File: src/rtl/gameover_pkg.sv
// Shared types and ROM geometry for the game-over banner controller.
package gameover_pkg;

  typedef enum logic [1:0] {
    IDLE  = 2'd0,
    SLIDE = 2'd1,
    SHOW  = 2'd2
  } banner_state_e;

  localparam int ROM_W       = 32;
  localparam int ROM_H       = 16;
  localparam int ROM_COLOR_W = 12;
  localparam int ROM_ROW_W   = $clog2(ROM_H);
  localparam int ROM_COL_W   = $clog2(ROM_W);

  localparam logic [ROM_COLOR_W-1:0] DEFAULT_KEY_COLOR = 12'h0F0;

  // On-screen extent of a ROM dimension after texel magnification.
  function automatic int scaled(input int texels, input int scaleLog2);
    return texels << scaleLog2;
  endfunction

endpackage

File: src/rtl/gameover_banner_ctrl_if.sv
// Scan-position, ROM and pixel-mux signals of the game-over banner controller.
interface gameover_banner_ctrl_if;
  import gameover_pkg::*;

  logic [9:0]             x;
  logic [9:0]             y;
  logic                   video_on;
  logic                   frame_tick;
  logic                   game_over;
  logic                   restart_btn;
  logic [ROM_ROW_W-1:0]   rom_row;
  logic [ROM_COL_W-1:0]   rom_col;
  logic [ROM_COLOR_W-1:0] rom_color;
  logic                   banner_on;
  logic [ROM_COLOR_W-1:0] banner_rgb;
  logic                   restart_ack;
  logic                   busy;

  modport master (
    output x, y, video_on, frame_tick, game_over, restart_btn, rom_color,
    input  rom_row, rom_col, banner_on, banner_rgb, restart_ack, busy
  );

  modport slave (
    input  x, y, video_on, frame_tick, game_over, restart_btn, rom_color,
    output rom_row, rom_col, banner_on, banner_rgb, restart_ack, busy
  );

endinterface

File: src/rtl/gameover_addr_gen.sv
// Combinational banner hit test and ROM row/column address generation.
module gameover_addr_gen
  import gameover_pkg::*;
#(
  parameter int X0         = 192,
  parameter int SCALE_LOG2 = 3
) (
  input  logic                 enable_i,
  input  logic [9:0]           x_i,
  input  logic [9:0]           y_i,
  input  logic signed [10:0]   topY_i,
  output logic                 hit_o,
  output logic [ROM_ROW_W-1:0] romRow_o,
  output logic [ROM_COL_W-1:0] romCol_o
);

  localparam int BANNER_W = scaled(ROM_W, SCALE_LOG2);
  localparam int BANNER_H = scaled(ROM_H, SCALE_LOG2);

  logic [11:0]        xOff;
  logic signed [11:0] yOff;
  logic               xInside;
  logic               yInside;

  // Left of X0 wraps to a huge unsigned offset, so one compare covers both edges.
  always_comb begin
    xOff     = {2'b00, x_i} - 12'(X0);
    yOff     = $signed({2'b00, y_i}) - $signed({topY_i[10], topY_i});
    xInside  = xOff < 12'(BANNER_W);
    yInside  = !yOff[11] && (yOff < $signed(12'(BANNER_H)));
    hit_o    = enable_i && xInside && yInside;
    romRow_o = '0;
    romCol_o = '0;
    if (hit_o) begin
      romRow_o = yOff[SCALE_LOG2 +: ROM_ROW_W];
      romCol_o = xOff[SCALE_LOG2 +: ROM_COL_W];
    end
  end

endmodule

File: src/rtl/gameover_banner_ctrl.sv
// Game-over banner sequencer: slide-in, blink while held, restart handshake,
// and ROM-latency-aligned pixel output for the VGA pixel mux.
module gameover_banner_ctrl
  import gameover_pkg::*;
#(
  parameter int                     X0              = 192,
  parameter int                     Y_TARGET        = 176,
  parameter int                     SCALE_LOG2      = 3,
  parameter int                     SLIDE_STEP      = 4,
  parameter int                     BLINK_FRAMES    = 30,
  parameter int                     MIN_SHOW_FRAMES = 60,
  parameter logic [ROM_COLOR_W-1:0] KEY_COLOR       = DEFAULT_KEY_COLOR
) (
  input logic                   clk,
  input logic                   reset,
  gameover_banner_ctrl_if.slave bus
);

  localparam int BLINK_W = $clog2(BLINK_FRAMES + 1);
  localparam int SHOW_W  = $clog2(MIN_SHOW_FRAMES + 2);
  localparam logic signed [10:0] TOP_START  = 11'(-scaled(ROM_H, SCALE_LOG2));
  localparam logic signed [10:0] TOP_TARGET = 11'(Y_TARGET);
  localparam logic signed [10:0] STEP       = 11'(SLIDE_STEP);

  banner_state_e      state_q, state_d;
  logic signed [10:0] topY_q, topY_d;
  logic [BLINK_W-1:0] blinkCnt_q, blinkCnt_d;
  logic [SHOW_W-1:0]  showCnt_q, showCnt_d;
  logic               visible_q, visible_d;
  logic               restartAck_q, restartAck_d;
  logic               gameOverPrev_q;
  logic               hit_q;

  logic               busy;
  logic               hit;
  logic               rise;
  logic signed [10:0] slideNext;
  logic [ROM_ROW_W-1:0] romRow;
  logic [ROM_COL_W-1:0] romCol;

  assign busy      = (state_q != IDLE);
  assign rise      = bus.game_over && !gameOverPrev_q;
  assign slideNext = topY_q + STEP;

  gameover_addr_gen #(
    .X0         (X0),
    .SCALE_LOG2 (SCALE_LOG2)
  ) u_addr_gen (
    .enable_i (busy && visible_q && bus.video_on),
    .x_i      (bus.x),
    .y_i      (bus.y),
    .topY_i   (topY_q),
    .hit_o    (hit),
    .romRow_o (romRow),
    .romCol_o (romCol)
  );

  always_ff @(posedge clk or posedge reset) begin
    if (reset) begin
      state_q        <= IDLE;
      topY_q         <= TOP_START;
      blinkCnt_q     <= '0;
      showCnt_q      <= '0;
      visible_q      <= 1'b1;
      restartAck_q   <= 1'b0;
      gameOverPrev_q <= 1'b0;
      hit_q          <= 1'b0;
    end else begin
      state_q        <= state_d;
      topY_q         <= topY_d;
      blinkCnt_q     <= blinkCnt_d;
      showCnt_q      <= showCnt_d;
      visible_q      <= visible_d;
      restartAck_q   <= restartAck_d;
      gameOverPrev_q <= bus.game_over;
      hit_q          <= hit;
    end
  end

  // Dropping game_over beats everything; an accepted restart beats a frame tick.
  always_comb begin
    state_d      = state_q;
    topY_d       = topY_q;
    blinkCnt_d   = blinkCnt_q;
    showCnt_d    = showCnt_q;
    visible_d    = visible_q;
    restartAck_d = 1'b0;
    case (state_q)
      IDLE: begin
        if (rise) begin
          state_d   = SLIDE;
          topY_d    = TOP_START;
          visible_d = 1'b1;
        end
      end
      SLIDE: begin
        if (!bus.game_over) begin
          state_d = IDLE;
        end else if (bus.frame_tick) begin
          if (slideNext >= TOP_TARGET) begin
            topY_d     = TOP_TARGET;
            state_d    = SHOW;
            blinkCnt_d = '0;
            showCnt_d  = '0;
          end else begin
            topY_d = slideNext;
          end
        end
      end
      SHOW: begin
        if (!bus.game_over) begin
          state_d = IDLE;
        end else if (bus.restart_btn && (showCnt_q >= SHOW_W'(MIN_SHOW_FRAMES))) begin
          restartAck_d = 1'b1;
          state_d      = IDLE;
        end else if (bus.frame_tick) begin
          if (showCnt_q != '1) begin
            showCnt_d = showCnt_q + 1'b1;
          end
          if (blinkCnt_q == BLINK_W'(BLINK_FRAMES - 1)) begin
            blinkCnt_d = '0;
            visible_d  = !visible_q;
          end else begin
            blinkCnt_d = blinkCnt_q + 1'b1;
          end
        end
      end
      default: state_d = IDLE;
    endcase
  end

  assign bus.rom_row     = romRow;
  assign bus.rom_col     = romCol;
  assign bus.busy        = busy;
  assign bus.restart_ack = restartAck_q;
  assign bus.banner_on   = hit_q && (bus.rom_color != KEY_COLOR);
  assign bus.banner_rgb  = bus.banner_on ? bus.rom_color : '0;

endmodule

File: src/flat_wrapper.sv
// flat-port wrapper written by rule: the top's interface ports become plain ports
module gameover_banner_ctrl_flat import gameover_pkg::*;
#(
  parameter int                     X0              = 192,
  parameter int                     Y_TARGET        = 176,
  parameter int                     SCALE_LOG2      = 3,
  parameter int                     SLIDE_STEP      = 4,
  parameter int                     BLINK_FRAMES    = 30,
  parameter int                     MIN_SHOW_FRAMES = 60,
  parameter logic [ROM_COLOR_W-1:0] KEY_COLOR       = DEFAULT_KEY_COLOR
)
  (clk, reset, bus_x, bus_y, bus_video_on, bus_frame_tick, bus_game_over, bus_restart_btn, bus_rom_color, bus_rom_row, bus_rom_col, bus_banner_on, bus_banner_rgb, bus_restart_ack, bus_busy);
  gameover_banner_ctrl_if bus_i ();
  input logic clk;
  input logic reset;
  input wire logic [$bits(bus_i.x)-1:0] bus_x;
  input wire logic [$bits(bus_i.y)-1:0] bus_y;
  input wire logic [$bits(bus_i.video_on)-1:0] bus_video_on;
  input wire logic [$bits(bus_i.frame_tick)-1:0] bus_frame_tick;
  input wire logic [$bits(bus_i.game_over)-1:0] bus_game_over;
  input wire logic [$bits(bus_i.restart_btn)-1:0] bus_restart_btn;
  input wire logic [$bits(bus_i.rom_color)-1:0] bus_rom_color;
  output wire logic [$bits(bus_i.rom_row)-1:0] bus_rom_row;
  output wire logic [$bits(bus_i.rom_col)-1:0] bus_rom_col;
  output wire logic [$bits(bus_i.banner_on)-1:0] bus_banner_on;
  output wire logic [$bits(bus_i.banner_rgb)-1:0] bus_banner_rgb;
  output wire logic [$bits(bus_i.restart_ack)-1:0] bus_restart_ack;
  output wire logic [$bits(bus_i.busy)-1:0] bus_busy;
  assign bus_i.x = bus_x;
  assign bus_i.y = bus_y;
  assign bus_i.video_on = bus_video_on;
  assign bus_i.frame_tick = bus_frame_tick;
  assign bus_i.game_over = bus_game_over;
  assign bus_i.restart_btn = bus_restart_btn;
  assign bus_i.rom_color = bus_rom_color;
  assign bus_rom_row = bus_i.rom_row;
  assign bus_rom_col = bus_i.rom_col;
  assign bus_banner_on = bus_i.banner_on;
  assign bus_banner_rgb = bus_i.banner_rgb;
  assign bus_restart_ack = bus_i.restart_ack;
  assign bus_busy = bus_i.busy;
  gameover_banner_ctrl #(.X0(X0), .Y_TARGET(Y_TARGET), .SCALE_LOG2(SCALE_LOG2), .SLIDE_STEP(SLIDE_STEP), .BLINK_FRAMES(BLINK_FRAMES), .MIN_SHOW_FRAMES(MIN_SHOW_FRAMES), .KEY_COLOR(KEY_COLOR)) u_core (.clk(clk), .reset(reset), .bus(bus_i));
endmodule
File: config.mk
export PLATFORM = asap7
export DESIGN_NAME = gameover_banner_ctrl_flat
export DESIGN_NICKNAME = d
export VERILOG_FILES = /design/src/rtl/gameover_pkg.sv /design/src/rtl/gameover_banner_ctrl_if.sv /design/src/rtl/gameover_addr_gen.sv /design/src/rtl/gameover_banner_ctrl.sv /design/src/flat_wrapper.sv
export SDC_FILE = /design/constraint.sdc
export NUM_CORES = 1
export LEC_CHECK = 0
export BUFFER_PORTS_ARGS = -buffer_cell BUFx3_ASAP7_75t_R
export CAP_MARGIN = 5
export CELL_PAD_IN_SITES_DETAIL_PLACEMENT = 0
export CELL_PAD_IN_SITES_GLOBAL_PLACEMENT = 1
export CORE_ASPECT_RATIO = 1.75
export CORE_MARGIN = 1
export CORE_UTILIZATION = 42
export CORNER = WC
export CTS_CLUSTER_SIZE = 12
export DETAILED_ROUTE_END_ITERATION = 8
export PLACE_DENSITY_LB_ADDON = 0.08
export SYNTH_ARGS = -nofsm -noshare
export SYNTH_HDL_FRONTEND = slang
export SYNTH_SLANG_ARGS = --single-unit
File: constraint.sdc
# times in ps, capacitances in fF
create_clock -name clk -period 755 [get_ports clk]
set_clock_uncertainty 5 [all_clocks]
set_input_delay 113.25 -clock clk [delete_from_list [all_inputs] [get_ports clk]]
set_output_delay 113.25 -clock clk [all_outputs]
set_load 0.5 [all_outputs]
==> results of run 1 <==
-- state kept, by name, indices dropped and copies added, names as in the netlist --
signal / flops
u_core.bus.restart_ack: 1
u_core.state_q: 2
u_core.showCnt_q: 6
u_core.topY_q: 9
u_core.visible_q: 1
u_core.hit_q: 1
u_core.blinkCnt_q: 5
u_core.gameOverPrev_q: 1
-- worst paths after layout --
kind                                              start                               end  slack, ps  cells past startpoint
hold / removal                            bus_game_over   u_core.gameOverPrev_q$_DFF_PP0_         32                      1
setup reg to reg           u_core.topY_q[3]$_DFFE_PP0P_  u_core.blinkCnt_q[3]$_DFFE_PP0P_        123                      7
max in group asynchronous                         reset      u_core.visible_q$_DFFE_PP1P_        589                      2
hold reg to reg            u_core.visible_q$_DFFE_PP1P_      u_core.visible_q$_DFFE_PP1P_         80                      1
min in group asynchronous                         reset            u_core.hit_q$_DFF_PP0_         67                      2
setup / recovery           u_core.topY_q[5]$_DFFE_PP0P_                    bus_rom_col[4]         39                      7
-- worst reg2reg max path, stage delays in order, from the launching register on --
cell and delay, ps:
DFFASRHQNx1 119, BUFx2 58, OR4x1 79, OR5x1 91
AND2x2 44, AO32x1 87, NAND2x1 70, OA31x2 57
-- metal layers --
layer / global-route usage / vias to the layer above / part of all wire / wire, µm
M7: 0 / - / 0 / 0
M6: 0 / 0 / 0 / 0
M5: 0.0314 / 0 / 0.043 / 30
M4: 0.0131 / 30 / 0.046 / 32
M3: 0.180 / 110 / 0.57 / 395
M2: 0.131 / 1338 / 0.33 / 231
M1: - / 1024 / - / -
-- power by group through the flow --
stage / combinational (µW) / clock, µW / sequential [µW]
final: 33.8 / 14.9 / 29.9
after global routing: 35.8 / 16.4 / 30.1
after floorplan: 30.8 / 0 / 28.8
after global placement: 31.2 / 0 / 32.2
after detailed placement: 31.5 / 0 / 32.3
after CTS: 31.5 / 15.5 / 31.5
-- through the flow --
| step | hold WS, ps | power (µW) | util |
|---|---|---|---|
| after floorplan | 76.1 | 59.5 | - |
| after global placement | 79.5 | 63.4 | 0.534 |
| after detailed placement | 80.4 | 63.8 | 0.534 |
| after CTS | 31.0 | 78.5 | 0.538 |
| after global routing | 29.0 | 82.3 | 0.541 |
| final | 32.3 | 78.6 | 0.541 |
-- cell usage after synthesis (2+ instances only) --
master / instances / area [µm²]
OR2x2: 3 / 0.262
AOI22x1: 3 / 0.437
AO21x1: 10 / 0.875
OAI21x1: 11 / 1.28
NOR2x1: 13 / 1.14
AND2x2: 25 / 2.19
OR5x1: 4 / 0.467
NAND2x1: 17 / 1.49
INVx1: 32 / 1.40
OA22x2: 2 / 0.292
OAI22x1: 2 / 0.292
DFFASRHQNx1: 26 / 9.86
AO31x2: 2 / 0.467
AND3x1: 10 / 0.875
AOI21x1: 8 / 0.933
OA21x2: 9 / 0.919
OR3x1: 14 / 1.22
BUFx6f: 2 / 0.292
OR4x1: 7 / 0.714
XNOR2x2: 11 / 1.76
OA211x2: 5 / 0.583
BUFx2: 11 / 0.802
XOR2x2: 7 / 1.12
AND4x1: 15 / 1.53
AO32x1: 5 / 0.583
-- cell families after synthesis --
family,synth area share
and+or+nand+nor,0.307
buffers and inverters,0.0801
AOI/OAI and AO/OA,0.217
other,0.00134
xor gates and xnor gates,0.0886
DFF,0.302
adders and majority gates,0.00403
-- cell type report --
| cell class | count | area [µm²] |
|---|---|---|
| fill | 446 | 34.3 |
| multi-input combinational | 187 | 20.1 |
| sequential | 26 | 9.86 |
| timing repair buffer | 60 | 5.19 |
| tap | 84 | 2.45 |
| inverter | 32 | 1.41 |
| tie | 26 | 1.14 |
| clock buffer | 3 | 0.306 |
-- timing repair --
action	CTS	global route
setup endpoints to repair	0	9
hold endpoints to repair	0	0
setup buffers	0	3
==> out/results.txt, run 1 <==
Drt wl/cell - 1.65 µm
Root buffer cell - BUFx4
Setup violators final - 0
CP max stage delay - 112 ps
Delay-heaviest family, CP - simple AND/OR/NAND/NOR gates
Yosys reg bits - 26
WP data required - 637 ps
Hold buffers post-CTS - 0
CTS tree - done
GRT Overall Usage - 0.0742
Final Cycle Share - 0.948
Non-Filler Instances - 418
Status - finished, final reports clean
Port buffer count - 56
YS warnings - 1
Worst-path clk slew - 40 ps
Area grow syn2layout - 24.1%
Async SR Flop Fraction - 1.00
Fin Setup TNS - 0 ps
Fin nets - 374
Rel. slew slack - 0.390
CTS HTree Levels - 1
CP endpoint kind - primary output
Commonest cells after routing, fill and taps aside - BUFx3 (56), INVx1 (31), DFFASRHQNx1 (26), TIEHIx1 (26), AND2x2 (25)
Psw - 27.6 µW
DRC Markers - 0
Clock power share - 0.190
Critical path's slowest cell - DFFASRHQNx1
CP Cell Sequence - XNOR2x2 -> OR4x1 -> AO31x2 -> XOR2x2 -> AND4x1 -> AND4x1 -> BUFx3
Period minus WS final - 716 ps
Place WS - 105 ps
CTS buffer count - 3
Remaining Overflow, GRT - 0
WP data arrival - 597 ps
I/O pins - 62
Comb power frac - 0.430
CTS resizes - 0
Total clock sinks - 26
Startpoint types - flop
Fmax - 1400 MHz
Dpl cell area - 39.9 µm²
Crit Path Class - reg -> out
Die area - 118 µm²
Antenna diodes - 0
Int Pwr - 50.5 µW
Number of global-route vias before repair - 2452
RSZ-0062 raised after global routing - no
Rows - 42
Worst Max-Slew Pin Slew - 195 ps
Most used cell, CP - AND4x1
Leak - 0.481 µW
RePlAce Congestion - 0.541
Top_reg_cell synth - DFFASRHQNx1
Via count - 2502
Fin. Hold Viols - 0
Sequential share of power - 0.380
HP Class - in -> reg
DRT Pass-1 Iters - 3
Worst setup margin - 39.5 ps
Synth Area per Inst - 0.125 µm²
Largest net degree at the start of global routing - 27
Design area - 40.4 µm²
Max Root-Sink Buffers - 2
Detail Route Antenna Nets - 0
Vias per cell - 5.99
Sequential-to-total area share from yosys stat - 0.302
Max FO, Critical Path - 10
Die Wd - 8.66 µm
Clock Latency Late Sink - 78 ps
HPWL Detailed - 564 µm
Distinct cells, synth - 31
Starting density of the core - 0.436
Share of post-route cells with drive strength above 1 - 0.389
Placed insts - 412
P per Cell Area - 1940 nW/µm²
Post-Syn Area - 32.6 µm²
Commonest non-fill, non-tap cell in the layout - BUFx3
Synth Instances - 260
DRT Wirelength - 690 µm
Crit path buffers/inverters - 1
First-pass GRT wire length - 1140 µm
Core area - 74.7 µm²
Die Ht - 13.7 µm
Initial DRC Count - 38
Max cap viols - 0
Max VDD drop - 876 µV
Max-slew violation count - 0
Sw Ratio - 0.351
No activity file was read; power rests on OpenSTA's default activity.
==> inputs of run 2 (changes only) <==
--- a/config.mk
+++ b/config.mk
@@ -16,6 +16,7 @@
 export CTS_CLUSTER_SIZE = 12
 export DETAILED_ROUTE_END_ITERATION = 8
 export PLACE_DENSITY_LB_ADDON = 0.08
+export RECOVER_POWER = 25
 export SYNTH_ARGS = -nofsm -noshare
 export SYNTH_HDL_FRONTEND = slang
 export SYNTH_SLANG_ARGS = --single-unit
==> out/results.txt, run 2 (synthesis gave the netlist of run 1 again) <==
Status - complete, but fails checks
Failing checks - max-slew violations
CTS tree - done
Filler cell count in the final layout - 447
CTS HTree Levels - 1
Die area - 118 µm²
CP endpoint kind - primary output
Max-slew violation count - 27
Leak - 0.479 µW
DRT Pass-1 Iters - 3
First-pass GRT wire length - 1140 µm
RSZ-0062 raised after global routing - no
Drt wl/cell - 1.65 µm
HPWL Detailed - 564 µm
Fin Setup TNS - 0 ps
Delay-heaviest family, CP - simple AND/OR/NAND/NOR gates
Crit Path Class - reg -> out
Share of post-route cells with drive strength above 1 - 0.386
RePlAce Congestion - 0.541
Via count - 2502
Fmax - 1400 MHz
WP data arrival - 597 ps
Area of the multi-input gates - 20.1 µm²
DRC Markers - 0
Final core utilization - 0.541
FF+latch area - 9.86 µm²
Die Wd - 8.66 µm
Crit path buffers/inverters - 1
Fin. Hold Viols - 0
Critical path's slowest cell - DFFASRHQNx1
Biggest register - u_core.topY_q
Setup violators final - 0
Commonest non-fill, non-tap cell in the layout - BUFx3
CTS buffer count - 3
Fin nets - 374
Number of global-route vias before repair - 2452
M2 wire length - 231 µm
Worst Max-Slew Pin Slew - 382 ps
Remaining Overflow, GRT - 0
Initial DRC Count - 38
Antenna diodes - 0
Largest net degree at the start of global routing - 27
Most used cell, CP - AND4x1
M3 WL - 395 µm
Max cap viols - 0
Max FO, Critical Path - 10
Max VDD drop - 876 µV
Core area - 74.7 µm²
HP Class - in -> reg
Starting density of the core - 0.436
Clock Latency Late Sink - 78 ps
CTS resizes - 0
Period minus WS final - 716 ps
CP max stage delay - 112 ps
Rows - 42
Die Ht - 13.7 µm
Worst-path clk slew - 40 ps
M4 WL post-DR - 32 µm
CP Cell Sequence - XNOR2x2 -> OR4x1 -> AO31x2 -> XOR2x2 -> AND4x1 -> AND4x1 -> BUFx3
Commonest cells after routing, fill and taps aside - BUFx3 (54), INVx1 (32), DFFASRHQNx1 (26), TIEHIx1 (26), AND2x2 (25)
Top flop regs - u_core.topY_q x9, u_core.showCnt_q x6, u_core.blinkCnt_q x5
Total clock sinks - 26
Vias per cell - 5.99
Number of flip-flops in the largest register - 9
Port buffer count - 56
Startpoint types - flop
Detail Route Antenna Nets - 0
WP data required - 637 ps
I/O pins - 62
DRT Wirelength - 690 µm
P per Cell Area - 1940 nW/µm²
Max Root-Sink Buffers - 2
Root buffer cell - BUFx4
GRT Overall Usage - 0.0742
Rel. slew slack - -0.194
Final Cycle Share - 0.948
Area grow syn2layout - 23.9%
run 2: per-stage QoR:
step / hold slack, ps / cell area [µm²] / setup WS [ps] / instances / power [µW]
after CTS: 31.0 / 40.2 / 15.4 / 415 / 78.5
after global placement: 79.5 / 39.9 / 105 / 412 / 63.4
after detailed placement: 80.4 / 39.9 / 105 / 412 / 63.8
final: 37.9 / 40.4 / 39.5 / 418 / 78.5
after floorplan: 76.1 / 33.7 / 164 / 285 / 59.5
after global routing: 35.2 / 40.4 / 16.1 / 418 / 82.3
run 2: report_power, final:
group	leakage (µW)	switching [µW]	internal [µW]
clock	0.00495	9.23	5.67
combinational	0.410	15.3	18.1
sequential	0.0649	3.06	26.7
run 2: worst paths after layout:
| check | startpoint | to | slack (ps) | cells after the start |
|---|---|---|---|---|
| hold / removal | bus_game_over | u_core.gameOverPrev_q$_DFF_PP0_ | 38 | 1 |
| hold reg to reg | u_core.visible_q$_DFFE_PP1P_ | u_core.visible_q$_DFFE_PP1P_ | 80 | 1 |
| setup / recovery | u_core.topY_q[5]$_DFFE_PP0P_ | bus_rom_col[4] | 39 | 7 |
| setup reg to reg | u_core.topY_q[3]$_DFFE_PP0P_ | u_core.blinkCnt_q[3]$_DFFE_PP0P_ | 123 | 7 |
| min in group asynchronous | reset | u_core.hit_q$_DFF_PP0_ | 126 | 2 |
| max in group asynchronous | reset | u_core.visible_q$_DFFE_PP1P_ | 475 | 2 |
run 2: final cells by class:
| cell class | instances | area share |
|---|---|---|
| Timing Repair Buffer | 60 | 0.128 |
| Multi-Input combinational cell | 187 | 0.497 |
| Tie cell | 26 | 0.0282 |
| Inverter | 32 | 0.0347 |
| Clock buffer | 3 | 0.00758 |
| Sequential cell | 26 | 0.244 |
| Tap cell | 84 | 0.0606 |
run 2: metal layers:
layer,vias up,global-route usage,share of wire
M6,0,0,0
M3,110,0.180,0.57
M4,30,0.0131,0.046
M7,-,0,0
M1,1024,-,-
M2,1338,0.131,0.33
M5,0,0.0314,0.043
run 2: repair_timing:
item,4_1_cts,5_1_grt
hold buffers,0,0
endpoints found under the setup margin,0,9
setup buffers,0,3
run 2: worst register-to-register path, stage delays in order (launching register included):
cell and delay [ps]:
DFFASRHQNx1 119, BUFx2 58, OR4x1 79, OR5x1 91, AND2x2 44, AO32x1 87, NAND2x1 70, OA31x2 57
==> inputs of run 3 (changes only) <==
--- a/config.mk
+++ b/config.mk
@@ -9,7 +9,7 @@
 export CAP_MARGIN = 5
 export CELL_PAD_IN_SITES_DETAIL_PLACEMENT = 0
 export CELL_PAD_IN_SITES_GLOBAL_PLACEMENT = 1
-export CORE_ASPECT_RATIO = 1.75
+export CORE_ASPECT_RATIO = 1.5
 export CORE_MARGIN = 1
 export CORE_UTILIZATION = 42
 export CORNER = WC
@@ -17,6 +17,7 @@
 export DETAILED_ROUTE_END_ITERATION = 8
 export PLACE_DENSITY_LB_ADDON = 0.08
 export RECOVER_POWER = 25
+export SKIP_CTS_REPAIR_TIMING = 1
 export SYNTH_ARGS = -nofsm -noshare
 export SYNTH_HDL_FRONTEND = slang
 export SYNTH_SLANG_ARGS = --single-unit
==> out/results.txt, run 3 (synthesis gave the netlist of run 1 again) <==
I/O pins - 62
Area of the multi-input gates - 20.1 µm²
Period minus WS final - 728 ps
Initial DRC Count - 22
Worst Max-Slew Pin Slew - 373 ps
Final Cycle Share - 0.965
Failing checks - max-slew violations
Vias per cell - 6.09
WP data arrival - 610 ps
Number of flip-flops in the largest register - 9
RSZ-0062 raised after global routing - no
Worst setup margin - 26.6 ps
Drt wl/cell - 1.66 µm
Status - complete, but fails checks
FF-to-FF setup slack - 115 ps
Critical path's slowest cell - DFFASRHQNx1
Commonest cells after routing, fill and taps aside - BUFx3 (54), INVx1 (32), DFFASRHQNx1 (26), TIEHIx1 (26), AND2x2 (25)
Starting density of the core - 0.434
Total clock sinks - 26
Largest net degree at the start of global routing - 27
Antenna diodes - 0
First-pass GRT wire length - 1090 µm
Die Ht - 12.8 µm
Max-slew violation count - 27
Detail Route Antenna Nets - 0
Die Wd - 9.19 µm
HP Class - in -> reg
Design area - 40.3 µm²
Commonest non-fill, non-tap cell in the layout - BUFx3
Dpl cell area - 39.7 µm²
DRT Pass-1 Iters - 3
Clock Latency Late Sink - 81 ps
Die area - 118 µm²
Max Root-Sink Buffers - 2
Rel. slew slack - -0.166
Max VDD drop - 894 µV
Remaining Overflow, GRT - 0
Placed insts - 406
Root buffer cell - BUFx2
CP Cell Sequence - XNOR2x2 -> OR4x1 -> AO31x2 -> XOR2x2 -> AND4x1 -> AND4x1 -> BUFx3
Port buffer count - 56
Max FO, Critical Path - 10
Reg2Reg Depth - 7
RR Startpoint - u_core.topY_q[3]$_DFFE_PP0P_
Fin Setup TNS - 0 ps
Hold depth - 1
M3 WL - 389 µm
CP max stage delay - 118 ps
Crit Path Class - reg -> out
Place WS - 103 ps
GRT Overall Usage - 0.0719
Biggest register - u_core.topY_q
Max cap viols - 0
Fmax - 1370 MHz
Fin. Hold Viols - 0
Filler cell count in the final layout - 462
Rows - 39
Area grow syn2layout - 23.6%
CTS tree - done
DRT Wirelength - 686 µm
Startpoint types - flop
R2r endpoint - u_core.showCnt_q[3]$_DFFE_PP0P_
Top flop regs - u_core.topY_q x9, u_core.showCnt_q x6, u_core.blinkCnt_q x5
Worst hold slack - 24.3 ps
Worst-path clk slew - 76 ps
Most used cell, CP - AND4x1
Share of post-route cells with drive strength above 1 - 0.390
Via count - 2522
Fin nets - 375
Number of global-route vias before repair - 2362
Non-Filler Instances - 414
RePlAce Congestion - 0.546
HPWL Detailed - 547 µm
Core area - 75.1 µm²
DRC Markers - 0
FF+latch area - 9.86 µm²
Hold Path Origin - bus_game_over
CP endpoint kind - primary output
WP data required - 637 ps
M4 WL post-DR - 30 µm
CTS HTree Levels - 1
M2 wire length - 230 µm
Setup violators final - 0
Leak - 0.480 µW
Worst Hold Path EP - u_core.gameOverPrev_q$_DFF_PP0_
CTS buffer count - 3
P per Cell Area - 1920 nW/µm²
[run 3: worst max-delay path, delay by kind of cell, from the launching register on]
family,cells,cell delay (ps)
XOR/XNOR,2,115
AO/OA/AOI/OAI,1,38
AND/OR/NAND/NOR,3,230
buffers and inverters,1,27
flip-flops,1,118
[run 3: routing by layer]
layer,vias up,part of all wire,global-route usage
M7,-,0,0
M6,0,0,0
M5,0,0.052,0.0348
M4,43,0.044,0.0113
M3,108,0.57,0.169
M2,1344,0.34,0.132
M1,1027,-,-
[run 3: final cells by class]
class | count | area share
flip-flops and latches | 26 | 0.245
clock buffers | 3 | 0.00543
well taps | 78 | 0.0565
repair buffers | 61 | 0.130
inverters | 32 | 0.0348
multi-input cells | 187 | 0.499
clock inverters | 1 | 0.00181
tie cells | 26 | 0.0282
[run 3: how the worst max path moves through the flow]
stage / end / cells after the start / slack (ps) / from
2_1_floorplan: bus_rom_col[4] / 7 / 164 / u_core.topY_q[5]$_DFFE_PP0P_
3_3_place_gp: bus_rom_row[2] / 8 / 103 / bus_y[5]
3_5_place_dp: bus_rom_col[4] / 8 / 103 / bus_y[4]
4_1_cts: bus_rom_col[4] / 7 / -3 / u_core.topY_q[5]$_DFFE_PP0P_
5_1_grt: bus_rom_row[2] / 7 / 3 / u_core.topY_q[5]$_DFFE_PP0P_
6_report: bus_rom_col[4] / 7 / 27 / u_core.topY_q[5]$_DFFE_PP0P_
[run 3: stage by stage]
stage,total power [µW],util
after floorplan,59.5,-
after global placement,63.3,0.529
final,77.5,0.537
after global routing,81.0,0.537
after CTS,77.7,0.533
after detailed placement,63.6,0.529
[run 3: where the power goes]
part | internal (µW) | switching (µW) | total, µW
clock | 3.72 | 10.3 | 14.0
combinational | 18.1 | 15.1 | 33.6
sequential | 26.7 | 3.06 | 29.8
total | 48.5 | 28.5 | 77.5
